`config.mk`:
```
export PLATFORM = asap7
export DESIGN_NAME = dma_reg_programmer
export DESIGN_NICKNAME = d
export VERILOG_FILES = /design/src/rtl/dma_reg_programmer.sv
export SDC_FILE = /design/constraint.sdc
export NUM_CORES = 1
export LEC_CHECK = 0
export ABC_AREA = 1
export BUFFER_PORTS_ARGS = -buffer_cell BUFx2_ASAP7_75t_R
export CAP_MARGIN = 20
export CORE_UTILIZATION = 51
export CORNER = TC
export DETAILED_ROUTE_END_ITERATION = 10
export PLACE_DENSITY_LB_ADDON = 0.12
export SETUP_SLACK_MARGIN = 10.0
export SKIP_LAST_GASP = 1
export SLEW_MARGIN = 25
export SYNTH_ARGS = -nofsm -noshare
export SYNTH_HDL_FRONTEND = slang
export SYNTH_SLANG_ARGS = --single-unit
```
`constraint.sdc`:
```
# times in ps, capacitances in fF
create_clock -name clk -period 560 [get_ports clk]
set_input_delay 28 -clock clk [delete_from_list [all_inputs] [get_ports clk]]
set_output_delay 28 -clock clk [all_outputs]
set_load 0.5 [all_outputs]
```
`src/rtl/dma_reg_programmer.sv`:
```
// Register-bus initiator: programs one DMA channel from a five-word descriptor, control last.
// Optional readback verification is enabled with `define DMA_REG_PROG_VERIFY_EN.
module dma_reg_programmer #(
  parameter int unsigned           ADDR_WIDTH = 32,
  parameter int unsigned           DATA_WIDTH = 32,
  parameter logic [ADDR_WIDTH-1:0] BASE_ADDR  = ADDR_WIDTH'(32'h400)
) (
  input  logic                  clk,
  input  logic                  rst_n,
  input  logic                  cmd_valid,
  output logic                  cmd_ready,
  input  logic [DATA_WIDTH-1:0] cmd_intr,
  input  logic [DATA_WIDTH-1:0] cmd_control,
  input  logic [DATA_WIDTH-1:0] cmd_io_addr,
  input  logic [DATA_WIDTH-1:0] cmd_mem_addr,
  input  logic [DATA_WIDTH-1:0] cmd_extra,
  output logic [ADDR_WIDTH-1:0] addr,
  output logic                  wr_en,
  output logic                  rd_en,
  output logic [DATA_WIDTH-1:0] wdata,
  input  logic [DATA_WIDTH-1:0] rdata,
  output logic                  busy,
  output logic                  done,
  output logic                  error,
  output logic [2:0]            err_idx
);

  localparam int       NumBeats = 5;
  localparam bit [2:0] LastBeat = 3'd4;

  typedef enum logic [2:0] {
    StIdle    = 3'd0,
    StWrite   = 3'd1,
`ifdef DMA_REG_PROG_VERIFY_EN
    StRdIssue = 3'd2,
    StRdWait  = 3'd3,
`endif
    StDone    = 3'd4
  } state_e;

  // Shadow words are stored in beat order: io, mem, extra, intr, control.
  function automatic logic [ADDR_WIDTH-1:0] beat_addr(input logic [2:0] beat);
    logic [4:0] off;
    case (beat)
      3'd0:    off = 5'h08;
      3'd1:    off = 5'h0C;
      3'd2:    off = 5'h10;
      3'd3:    off = 5'h00;
      3'd4:    off = 5'h04;
      default: off = 5'h00;
    endcase
    return BASE_ADDR + ADDR_WIDTH'(off);
  endfunction

  state_e                r_state, w_state_d;
  logic [2:0]            r_beat, w_beat_d;
  logic [DATA_WIDTH-1:0] r_shadow [NumBeats];
  logic [DATA_WIDTH-1:0] w_shadow_d [NumBeats];
  logic                  w_accept;

  logic                  r_cmd_ready, w_cmd_ready_d;
  logic                  r_busy, w_busy_d;
  logic                  r_done, w_done_d;
  logic                  r_wr_en, w_wr_en_d;
  logic [ADDR_WIDTH-1:0] r_addr, w_addr_d;
  logic [DATA_WIDTH-1:0] r_wdata, w_wdata_d;
`ifdef DMA_REG_PROG_VERIFY_EN
  logic                  r_rd_en, w_rd_en_d;
  logic                  r_error, w_error_d;
  logic [2:0]            r_err_idx, w_err_idx_d;
`endif

  // r_cmd_ready is only ever high in StIdle.
  assign w_accept = cmd_valid && r_cmd_ready;

  always_comb begin
    w_state_d  = r_state;
    w_beat_d   = r_beat;
    w_shadow_d = r_shadow;
`ifdef DMA_REG_PROG_VERIFY_EN
    w_error_d   = r_error;
    w_err_idx_d = r_err_idx;
`endif
    unique case (r_state)
      StIdle: begin
        if (w_accept) begin
          w_shadow_d[0] = cmd_io_addr;
          w_shadow_d[1] = cmd_mem_addr;
          w_shadow_d[2] = cmd_extra;
          w_shadow_d[3] = cmd_intr;
          w_shadow_d[4] = cmd_control;
          w_beat_d      = 3'd0;
          w_state_d     = StWrite;
`ifdef DMA_REG_PROG_VERIFY_EN
          w_error_d     = 1'b0;
          w_err_idx_d   = 3'd0;
`endif
        end
      end
      StWrite: begin
        if (r_beat == LastBeat) begin
`ifdef DMA_REG_PROG_VERIFY_EN
          w_state_d = StRdIssue;
          w_beat_d  = 3'd0;
`else
          w_state_d = StDone;
`endif
        end else begin
          w_beat_d = r_beat + 3'd1;
        end
      end
`ifdef DMA_REG_PROG_VERIFY_EN
      StRdIssue: w_state_d = StRdWait;
      StRdWait: begin
        // Only the first mismatch of a command is recorded.
        if ((rdata != r_shadow[r_beat]) && !r_error) begin
          w_error_d   = 1'b1;
          w_err_idx_d = r_beat;
        end
        if (r_beat == LastBeat) begin
          w_state_d = StDone;
        end else begin
          w_state_d = StRdIssue;
          w_beat_d  = r_beat + 3'd1;
        end
      end
`endif
      StDone:  w_state_d = StIdle;
      default: w_state_d = StIdle;
    endcase
  end

  // Outputs are decoded from the next state so every port comes straight from a flop.
  always_comb begin
    w_addr_d  = '0;
    w_wdata_d = '0;
    w_wr_en_d = 1'b0;
`ifdef DMA_REG_PROG_VERIFY_EN
    w_rd_en_d = 1'b0;
`endif
    case (w_state_d)
      StWrite: begin
        w_addr_d  = beat_addr(w_beat_d);
        w_wdata_d = w_shadow_d[w_beat_d];
        w_wr_en_d = 1'b1;
      end
`ifdef DMA_REG_PROG_VERIFY_EN
      StRdIssue: begin
        w_addr_d  = beat_addr(w_beat_d);
        w_rd_en_d = 1'b1;
      end
`endif
      default: ;
    endcase
    w_busy_d      = (w_state_d != StIdle);
    w_done_d      = (w_state_d == StDone);
    w_cmd_ready_d = (w_state_d == StIdle);
  end

  always_ff @(posedge clk or posedge rst_n) begin
    if (rst_n) begin
      r_state     <= StIdle;
      r_beat      <= '0;
      for (int i = 0; i < NumBeats; i++) begin
        r_shadow[i] <= '0;
      end
      r_cmd_ready <= 1'b0;
      r_busy      <= 1'b0;
      r_done      <= 1'b0;
      r_wr_en     <= 1'b0;
      r_addr      <= '0;
      r_wdata     <= '0;
`ifdef DMA_REG_PROG_VERIFY_EN
      r_rd_en     <= 1'b0;
      r_error     <= 1'b0;
      r_err_idx   <= '0;
`endif
    end else begin
      r_state     <= w_state_d;
      r_beat      <= w_beat_d;
      r_shadow    <= w_shadow_d;
      r_cmd_ready <= w_cmd_ready_d;
      r_busy      <= w_busy_d;
      r_done      <= w_done_d;
      r_wr_en     <= w_wr_en_d;
      r_addr      <= w_addr_d;
      r_wdata     <= w_wdata_d;
`ifdef DMA_REG_PROG_VERIFY_EN
      r_rd_en     <= w_rd_en_d;
      r_error     <= w_error_d;
      r_err_idx   <= w_err_idx_d;
`endif
    end
  end

  assign cmd_ready = r_cmd_ready;
  assign busy      = r_busy;
  assign done      = r_done;
  assign wr_en     = r_wr_en;
  assign addr      = r_addr;
  assign wdata     = r_wdata;
`ifdef DMA_REG_PROG_VERIFY_EN
  assign rd_en     = r_rd_en;
  assign error     = r_error;
  assign err_idx   = r_err_idx;
`else
  logic w_unused_rdata;
  assign w_unused_rdata = ^rdata;
  assign rd_en          = 1'b0;
  assign error          = 1'b0;
  assign err_idx        = 3'd0;
`endif

endmodule

```
# Word level (Yosys, flattened, before mapping)
# Index checks and enable logic that the tools add are counted.
[op_classes] n_addsub=2 order_cmp=1 n_eq_ne=7 n_mux=16 bitwise_logic=1 reduce_logical=5
[op_table] operator="$mux 160" n=2
[op_table] operator="$bmux 32 s3" n=1
[op_table] operator="$mux 32" n=3
[op_table] operator="$pmux 5 s4" n=1
[op_table] operator="$add 11x5->12 const A" n=1
[op_table] operator="$mux 12" n=1
[op_table] operator="$mux 3" n=4
[op_table] operator="$pmux 3 s2" n=2
[op_table] operator="$eq 3x1->1 const B" n=3
[op_table] operator="$eq 3x3->1 const B" n=3
[op_table] operator="$logic_not 3->1" n=3
[op_table] operator="$mux 5" n=1
[op_table] operator="$ge 4x4->1 const B" n=1
[op_table] operator="$not 3->4" n=1
[op_table] operator="$add 3x1->3 const B" n=1
[op_table] operator="$eq 3x2->1 const B" n=1
[op_table] operator="$reduce_bool 3->1" n=1
[op_table] operator="$logic_and 1x1->1" n=1
[op_table] operator="$mux 1" n=1
[word_totals] ff_bits=234 in_bits=195 output_inout_bits=73 wordCells=45

# Logic depth before layout (Yosys ltp)
# Gate-level depths: netlist of the first run.
[depth] word_depth=8 mapped_depth=13 mapped_depth_nobuf=10

# Worst setup path after synthesis of the first run
# No wires, ideal clock.
[synth_timing] path_kind="register -> register" from="register done (netlist name)" to="register r_wdata[25], in the netlist wdata[25]" setup_time_ps=28.5 t_arrival_ps=290.8 t_required_ps=531.5 slack_ps=240.7 path_stages_with_launch=12 synth_period_minus_slack_ps=319.3 cell_sequence="DFFASRHQNx1 -> NAND2x2 -> INVx2 -> OAI21x1 -> NAND2x2 -> INVx2 -> BUFx6f -> BUFx3 -> NOR2x1 -> NOR2x1 -> OAI21x1 -> AOI21x1"
[synth_lines] item="end signal, assigned" line="187" rtl="r_wdata <= w_wdata_d;"
[synth_lines] item="end, declared" line="66" rtl="logic [DATA_WIDTH-1:0] r_wdata, w_wdata_d;"

# Final worst setup path of the first run
[layout_timing] from="register r_state[0]" to="register r_wdata[11], in the netlist wdata[11]"
[layout_between] elab_chain_cells=7
[layout_lines] item="start, declared" line="55" rtl="state_e r_state, w_state_d;"
[layout_lines] item="start signal, assigned" line="162" rtl="r_state <= StIdle;"
[layout_lines] item="start signal, assigned" line="179" rtl="r_state <= w_state_d;"
[layout_lines] item="$eq 3x1->1 / $logic_not 3->1 (equally long branches)" line="84" rtl="unique case (r_state)"
[layout_lines] item="$pmux 3 s2" line="84"
[layout_lines] item="$not 3->4 (implied by the code)" line="144" rtl="w_wdata_d = w_shadow_d[w_beat_d];"
[layout_lines] item="$bmux 32 s3" line="144"
[layout_lines] item="$mux 32 (implied by the code) (2 in a row)" line="144"
[layout_lines] item="$mux 32 *" line="141" rtl="case (w_state_d)"
[layout_lines] item="named net w_wdata_d[11]" line="66"
# The timed path passes the listed nets; every way through them passes the cells marked *. The select of a mux whose other input is x is not followed.

==> results of run 1 <==
## state kept, by name, indices dropped and copies added (netlist names)
name and cells:
r_shadow 160, wdata 32, addr 3, r_beat 3, busy 1, cmd_ready 1
done 1, r_state 1
## cell usage in the layout, fill, tap and decap left out
cell type,Yosys,layout
AND3x1,2,2
TIEHIx1,1,202
INVx1,133,131
NAND2x2,3,3
AND2x2,2,2
AOI21x1,45,45
INVx2,4,4
NAND2x1,194,194
BUFx6f,4,9
BUFx10,0,1
TIELOx1,1,33
AO21x1,102,102
BUFx24,0,2
DFFASRHQNx1,202,202
INVx5,1,2
NOR2x2,2,2
NAND3x1,85,85
OA21x2,16,16
NOR3x1,1,1
NOR2x1,146,146
OA211x2,1,1
OAI21x1,152,152
BUFx4,1,3
BUFx8,0,32
BUFx2,116,730
INVx3,1,3
BUFx3,27,12
## power by group through the flow
stage	clock network, uW	registers [uW]	logic [uW]
4_1_cts	373	764	1840
5_1_grt	386	771	1970
2_1_floorplan	0	765	1560
6_report	371	764	1880
3_3_place_gp	0	770	1700
3_5_place_dp	0	773	1710
## worst max path at each step
| stage | to | cells after the start |
|---|---|---|
| final | wdata[11] | 10 |
| after global routing | wdata[8] | 10 |
| after CTS | wdata[11] | 10 |
| after detailed placement | wdata[11] | 9 |
| after global placement | wdata[12] | 9 |
| after floorplan | wdata[25] | 11 |
## layer usage
| metal | vias to the layer above | track usage | part of all wire |
|---|---|---|---|
| M1 | 5340 | - | - |
| M2 | 7614 | 0.260 | 0.33 |
| M3 | 919 | 0.264 | 0.53 |
| M4 | 165 | 0.0268 | 0.10 |
| M5 | 0 | 0.0282 | 0.040 |
| M6 | 0 | 0 | 0 |
| M7 | - | 0 | 0 |
## per-stage QoR
stage / instances / setup WS (ps)
finish: 2251 / 83.1
global route: 2251 / 68.1
CTS: 2074 / 101
detailed placement: 1684 / 103
global placement: 1684 / 108
floorplan: 1478 / 241
## cell families after synthesis
kind of cell | Yosys count | share of synthesized area
AO/OA/AOI/OAI | 316 | 0.195
AND/OR/NAND/NOR | 435 | 0.258
buffers and inverters | 290 | 0.105
flip-flops | 202 | 0.443
other | 2 | 0.000506
## synth_stat cells
library cell,count
OA21x2,16
AND2x2,2
NOR2x1,146
TIEHIx1,1
TIELOx1,1
BUFx2,116
INVx5,1
NAND2x1,194
AOI21x1,45
BUFx5,2
INVx1,133
NOR2x2,2
NAND2x2,3
BUFx4f,1
INVx3,1
OA211x2,1
BUFx6f,4
BUFx4,1
AO21x1,102
INVx2,4
NAND3x1,85
NOR3x1,1
BUFx3,27
DFFASRHQNx1,202
OAI21x1,152
AND3x1,2
## worst reg2reg max path, stage by stage (launching register included)
cell,delay (ps)
DFFASRHQNx1,72
INVx3,18
NAND2x2,16
BUFx3,45
OAI21x1,35
NAND2x2,17
BUFx6f,55
NAND2x2,78
INVx5,44
NAND3x1,68
AOI21x1,17
## cell type report
type	instances	area [um^2]
fill	1677	94.2
inverter	139	6.31
clock inverter	1	0.0729
clock buffer	41	6.47
sequential	202	76.6
multi-input combinational	751	78.3
timing repair buffer	748	56.1
tie	235	10.3
tap	134	3.91
## timing repair
| item | 4_1_cts | 5_1_grt |
|---|---|---|
| hold buffers | 348 | 175 |
| setup endpoints to repair | 0 | 0 |
| endpoints found under the hold margin | 301 | 174 |
==> flow_summary.json, run 1 <==
{
  "status": "complete, no violations",
  "drt-m2-wl_um": 1410,
  "avgSynthCellArea_um2": 0.139,
  "vias": 14000,
  "fin_util": 0.717,
  "max_freq_mhz": 2100,
  "detail_route.vias_per_cell": 6.24,
  "dieArea_um2": 417,
  "routed_wirelength_um": 4260,
  "core_area_um2": 332,
  "p_clk_frac": 0.123,
  "critPathKind": "flop to flop",
  "cp_slowest_stage_delay_ps": 72,
  "rsz0062_at_grt": "false",
  "r2r_start": "r_state[0]",
  "finalSetupViolCount": 0,
  "crit_path_start": "r_state[0]",
  "routedWlPerCell_um": 1.89,
  "cts_tree": "done",
  "arrival_ps": 564,
  "ys_types": 26,
  "ant_nets": 0,
  "min_path_type": "input port to flop",
  "combinationalPowerShare": 0.623,
  "die_y_um": 20.4,
  "crit_buf_inv": 4,
  "min_to": "r_shadow[95]",
  "drt_iter0_drc": 246,
  "hpwl_um": 2520,
  "p_int_uw": 1600,
  "skew_ps": 7.82,
  "fin_crit_ps": 477,
  "gp_congestion": 0.545,
  "grt_pass1_wl_um": 6400,
  "syn_area_um2": 173,
  "gr-total-overflow": 0,
  "whs_path_depth": 6,
  "critPathMostFrequentCell": "NAND2x2",
  "wl_m4_um": 437,
  "finalInstanceArea_um2": 238,
  "crit_required_ps": 647,
  "cts.sinks": 202,
  "grt_max_degree": 111,
  "portBuffers": 202,
  "r2r_end": "wdata[11]",
  "hold_viol": 0,
  "ys_seq_area_frac": 0.443,
  "grt_pass1_vias": 12900,
  "startpoint_type": "flop",
  "post_cts_resized": 0,
  "min_from": "cmd_extra[31]",
  "synth_area_leader_cell": "DFFASRHQNx1",
  "rr_worst_depth": 10,
  "root_buffer": "BUFx4",
  "maxCapViolations": 0,
  "start_util": 0.521,
  "cts_setup_buffers": 0,
  "end_kind": "flop",
  "htree_levels": 1,
  "drc": 0,
  "post-synth-top-area-fraction": 0.443,
  "path_cells": "INVx3 -> NAND2x2 -> BUFx3 -> OAI21x1 -> NAND2x2 -> BUFx6f -> NAND2x2 -> INVx5 -> NAND3x1 -> AOI21x1",
  "power_frac_seq": 0.254,
  "drtPass1Iterations": 4,
  "num_rows": 67,
  "yosysWarnings": 1,
  "ir_drop_mv": 8.65,
  "synth_top_cells_by_area": "DFFASRHQNx1 44%, OAI21x1 10%, NAND2x1 9.8%",
  "ys_seq_elements": 202,
  "track_usage": 0.119,
  "wl_m3_um": 2240,
  "period_share": 0.852,
  "path_clk_slew_ps": 16,
  "clk_latency_ps": 98,
  "slew_headroom": 0.202,
  "die_w_um": 20.4,
  "crit_family": "buffers and inverters",
  "p_leak_uw": 0.161,
  "num_antenna_cells": 0,
  "worst-path-max-fanout": 66,
  "cts_buffers": 25,
  "drive_gt1_frac": 0.388,
  "finalHoldWorstSlack_ps": 5.35,
  "fin_tns_setup_ps": 0,
  "worstMarginPinSlew_ps": 255,
  "powerDensity_mw_per_mm2": 12700,
  "clock_path_buffers": 3,
  "reg2reg_slack_ps": 83,
  "p_switching_uw": 1410,
  "synthCells": 1245,
  "io_pins": 268,
  "placed_area_um2": 192,
  "nNetsFinal": 2297,
  "fin_total_pwr_uw": 3010,
  "slew_violations": 0,
  "switching_share": 0.470,
  "cp_slowest_cell": "DFFASRHQNx1",
  "syn2layout_area_growth_pct": 37.6
}
Note: power is estimated with default switching activity, not from simulation.
==> run 2: changes to the inputs <==
- CORE_UTILIZATION: 51 -> 57
- clock period: 560 -> 580 ps (I/O delays scaled with it)
==> flow_summary.json, run 2 (same netlist as run 1, synthesis figures left out) <==
{
  "reg2reg_slack_ps": 107,
  "worst-path-max-fanout": 66,
  "cts.sinks": 202,
  "root_buffer": "BUFx4",
  "p_switching_uw": 1360,
  "p_leak_uw": 0.159,
  "io_pins": 268,
  "regMostFlops": "r_shadow",
  "cts_tree": "done",
  "cp-endpoint": "wdata[19]",
  "grt_max_degree": 116,
  "path_clk_slew_ps": 16,
  "fin_crit_ps": 473,
  "vias": 14000,
  "clk_latency_ps": 95,
  "routed_wirelength_um": 4220,
  "max_freq_mhz": 2110,
  "hpwl_um": 2440,
  "cts_buffers": 25,
  "most-common-layout-cells": "688 x BUFx2, 202 x DFFASRHQNx1, 202 x TIEHIx1",
  "startpoint_type": "flop",
  "portBuffers": 202,
  "dieArea_um2": 377,
  "start_util": 0.576,
  "finalHoldWorstSlack_ps": 4.31,
  "fin_cells": 2204,
  "end_kind": "flop",
  "critPathKind": "flop to flop",
  "drt_iter0_drc": 305,
  "worstMarginPinSlew_ps": 253,
  "finalSetupViolCount": 0,
  "nNetsFinal": 2253,
  "min_path_type": "input port to flop",
  "detail_route.vias_per_cell": 6.36,
  "track_usage": 0.130,
  "slew_headroom": 0.211,
  "powerDensity_mw_per_mm2": 12300,
  "status": "complete, no violations",
  "ir_drop_mv": 7.10,
  "core_area_um2": 300,
  "fin_util": 0.782,
  "drc": 0,
  "hold_viol": 0,
  "slew_violations": 0,
  "r2r_end": "wdata[19]",
  "p_clk_frac": 0.132,
  "p_int_uw": 1530,
  "die_y_um": 19.4,
  "combinationalPowerShare": 0.613,
  "routedWlPerCell_um": 1.91,
  "grt_pass1_wl_um": 6410,
  "switching_share": 0.470,
  "rr_worst_depth": 9,
  "gr-total-overflow": 0,
  "drive_gt1_frac": 0.376,
  "r2r_start": "done",
  "period_share": 0.815,
  "num_rows": 64,
  "drtPass1Iterations": 4,
  "num_antenna_cells": 0,
  "crit_path_start": "done",
  "fillers": 1385,
  "die_w_um": 19.4,
  "arrival_ps": 542,
  "grt_pass1_vias": 12800,
  "ant_nets": 0,
  "final_common_cell": "BUFx2",
  "htree_levels": 1,
  "skew_ps": 7.09,
  "fin_tns_setup_ps": 0,
  "largest_register_ffs": 160,
  "crit_required_ps": 649,
  "power_frac_seq": 0.256,
  "gp_congestion": 0.545,
  "maxCapViolations": 0,
  "rsz0062_at_grt": "false",
  "dp_cells": 1676,
  "clock_path_buffers": 3,
  "syn2layout_area_growth_pct": 35.8
}
run 2: cell types whose count changed in the layout (fill, tap and decap cells not counted):
cell	delta
BUFx10	+2
BUFx2	-42
BUFx24	-1
BUFx3	-2
BUFx6f	-2
BUFx8	+4
INVx3	-1
INVx4	+1
run 2: layer usage:
layer | vias up | track usage | wire length (um)
M1 | 5255 | - | -
M2 | 7513 | 0.291 | 1340
M3 | 1084 | 0.280 | 2210
M4 | 169 | 0.0284 | 495
M5 | 0 | 0.0306 | 170
M6 | 0 | 0 | 0
M7 | - | 0 | 0
run 2: worst max-delay path: stages, from the launching register on:
cell and delay (ps):
DFFASRHQNx1 82, NAND2x2 49, BUFx6f 59, NOR3x1 34, AOI21x1 58, BUFx6f 49, OAI21x1 25, NOR2x1 28
OAI21x1 14, AOI21x1 14
run 2: area by class of cell:
type	instances	area [um^2]	share of cell area
clock inverters	1	0.0875	0.000372
inverters	139	6.31	0.0269
repair buffers	704	52.6	0.224
well taps	128	3.73	0.0159
tie cells	235	10.3	0.0437
flip-flops and latches	202	76.6	0.326
multi-input cells	751	78.3	0.333
clock buffers	44	7.10	0.0302
run 2: through the flow:
stage                     worst slack, ps  area (um^2)  power (uW)
after global placement                122          192        2370
after detailed placement              120          192        2380
after CTS                             114          225        2850
final                                 107          235        2890
after global routing                 91.4          235        2990
after floorplan                       261          183        2250
run 2: how the worst min path moves through the flow:
| stage | from | to | slack [ps] | cells past startpoint |
|---|---|---|---|---|
| 2_1_floorplan | cmd_io_addr[0] | r_shadow[128] | 37 | 2 |
| 3_3_place_gp | cmd_io_addr[0] | r_shadow[128] | 56 | 3 |
| 3_5_place_dp | cmd_extra[1] | r_shadow[65] | 56 | 3 |
| 4_1_cts | cmd_intr[21] | r_shadow[53] | -37 | 3 |
| 5_1_grt | cmd_io_addr[2] | r_shadow[130] | 0.3 | 6 |
| 6_report | cmd_io_addr[27] | r_shadow[155] | 4 | 6 |
run 2: power by group through the flow:
| stage | registers (uW) | clock network, uW | logic (uW) |
|---|---|---|---|
| finish | 739 | 381 | 1770 |
| floorplan | 738 | 0 | 1510 |
| detailed placement | 747 | 0 | 1640 |
| global placement | 743 | 0 | 1620 |
| global route | 746 | 396 | 1850 |
| CTS | 738 | 383 | 1730 |
run 2: what timing repair did:
| action | CTS | global route |
|---|---|---|
| setup buffers | 0 | 0 |
| gates resized for setup | 0 | 0 |
| endpoints found under the hold margin | 280 | 54 |
| hold buffers | 347 | 135 |
==> run 3: changes to the inputs <==
- clock period: 580 -> 495 ps (I/O delays scaled with it)
==> flow_summary.json, run 3 (same netlist as run 1, synthesis figures left out) <==
{
  "status": "complete, no violations",
  "startpoint_type": "flop",
  "cp_slowest_stage_delay_ps": 70,
  "clock_path_buffers": 3,
  "period_share": 0.975,
  "skew_ps": 7.67,
  "fin_crit_ps": 483,
  "critPathKind": "flop to flop",
  "ir_drop_mv": 8.66,
  "htree_levels": 1,
  "cts_buffers": 25,
  "die_y_um": 19.4,
  "portBuffers": 202,
  "powerDensity_mw_per_mm2": 14400,
  "detail_route.vias_per_cell": 6.45,
  "cts.sinks": 202,
  "drc": 0,
  "path_clk_slew_ps": 15,
  "final_common_cell": "BUFx2",
  "fillers": 1298,
  "worstMarginPinSlew_ps": 274,
  "regMostFlops": "r_shadow",
  "multi_input_area_um2": 78.4,
  "maxCapViolations": 0,
  "nNetsFinal": 2325,
  "vias": 14700,
  "arrival_ps": 574,
  "slew_headroom": 0.145,
  "most-common-layout-cells": "753 x BUFx2, 202 x DFFASRHQNx1, 202 x TIEHIx1",
  "drtPass1Iterations": 4,
  "drt_iter0_drc": 214,
  "root_buffer": "BUFx4",
  "syn2layout_area_growth_pct": 38.4,
  "gr-total-overflow": 0,
  "grt_pass1_wl_um": 6520,
  "hpwl_um": 2510,
  "cts_tree": "done",
  "finalSetupViolCount": 0,
  "p_leak_uw": 0.163,
  "track_usage": 0.132,
  "cp_slowest_cell": "DFFASRHQNx1",
  "max_freq_mhz": 2070,
  "seqCellArea_um2": 76.6,
  "min_path_type": "input port to flop",
  "num_rows": 64,
  "grt_max_degree": 104,
  "routedWlPerCell_um": 1.99,
  "fin_util": 0.797,
  "crit_required_ps": 587,
  "gp_congestion": 0.558,
  "worst-path-max-fanout": 66,
  "routed_wirelength_um": 4530,
  "rsz0062_at_grt": "false",
  "slew_violations": 0,
  "path_cells": "INVx3 -> NAND2x2 -> INVx2 -> OAI21x1 -> NAND2x2 -> BUFx6f -> NAND2x2 -> INVx5 -> NAND3x1 -> AOI21x1",
  "clk_latency_ps": 100,
  "drive_gt1_frac": 0.396,
  "critPathMostFrequentCell": "NAND2x2",
  "hold_viol": 0,
  "dieArea_um2": 377,
  "start_util": 0.576,
  "core_area_um2": 300,
  "end_kind": "flop",
  "io_pins": 268,
  "ant_nets": 0,
  "num_antenna_cells": 0,
  "largest_register_ffs": 160,
  "post_cts_resized": 0,
  "fin_tns_setup_ps": 0,
  "die_w_um": 19.4,
  "grt_pass1_vias": 13000
}
## run 3: changes by cell type in the layout (fill, tap and decap cells not counted)
cell     before  now
BUFx2       688  753
BUFx8        36   28
BUFx3        10   17
BUFx6f        7   10
INVx3         2    5
BUFx10        3    2
INVx4         1    0
NAND2x1     194  195
## run 3: per-layer routing
layer	global-route usage	vias up	wire length [um]
M1	-	5397	-
M2	0.289	7895	1390
M3	0.290	1195	2430
M4	0.0294	183	522
M5	0.0322	0	181
M6	0	0	0
M7	0	-	0
## run 3: what timing repair did
item | 4_1_cts | 5_1_grt
hold buffers | 346 | 198
setup endpoints to repair | 0 | 26
setup buffers | 0 | 0
endpoints found under the hold margin | 283 | 117
## run 3: worst paths after layout
path | depth (start not counted) | slack (ps) | end | startpoint
min in group asynchronous | 6 | 11 | r_shadow[63] | rst_n
setup / recovery | 10 | 12 | wdata[31] | r_state[0]
hold / removal | 6 | 3 | r_shadow[151] | cmd_io_addr[23]
hold reg to reg | 2 | 67 | r_shadow[135] | r_shadow[135]
setup reg to reg | 10 | 12 | wdata[31] | r_state[0]
max in group asynchronous | 7 | 355 | r_shadow[152] | rst_n
## run 3: critical path, delay by kind of cell (launching register included)
kind            cells  cell delay, ps
compound gates      2              43
flops               1              70
buf+inv             4             143
simple gates        4             160
## run 3: layout make-up
cell class              instances  area share
well taps                     128      0.0156
clock buffers                  39      0.0247
clock inverters                 3    0.000914
multi-input cells             752       0.327
repair buffers                775       0.242
tie cells                     235      0.0429
inverters                     139      0.0264
flip-flops and latches        202       0.320
## run 3: where the power goes
part	total [uW]	internal (uW)	switching [uW]
Sequential	867	788	78.7
Combinational	2180	796	1380
Clock	400	225	175
Total	3450	1810	1640
## run 3: through the flow
stage | hold WS, ps | cell area (um^2) | power (uW) | std cells | setup WS (ps)
CTS | -44.5 | 224 | 3370 | 2073 | 15.3
floorplan | 33.0 | 183 | 2630 | 1478 | 176
global placement | 51.9 | 193 | 2790 | 1685 | 32.4
detailed placement | 52.1 | 193 | 2800 | 1685 | 22.6
global route | -1.41 | 239 | 3560 | 2273 | 18.0
finish | 3.26 | 239 | 3450 | 2273 | 12.4
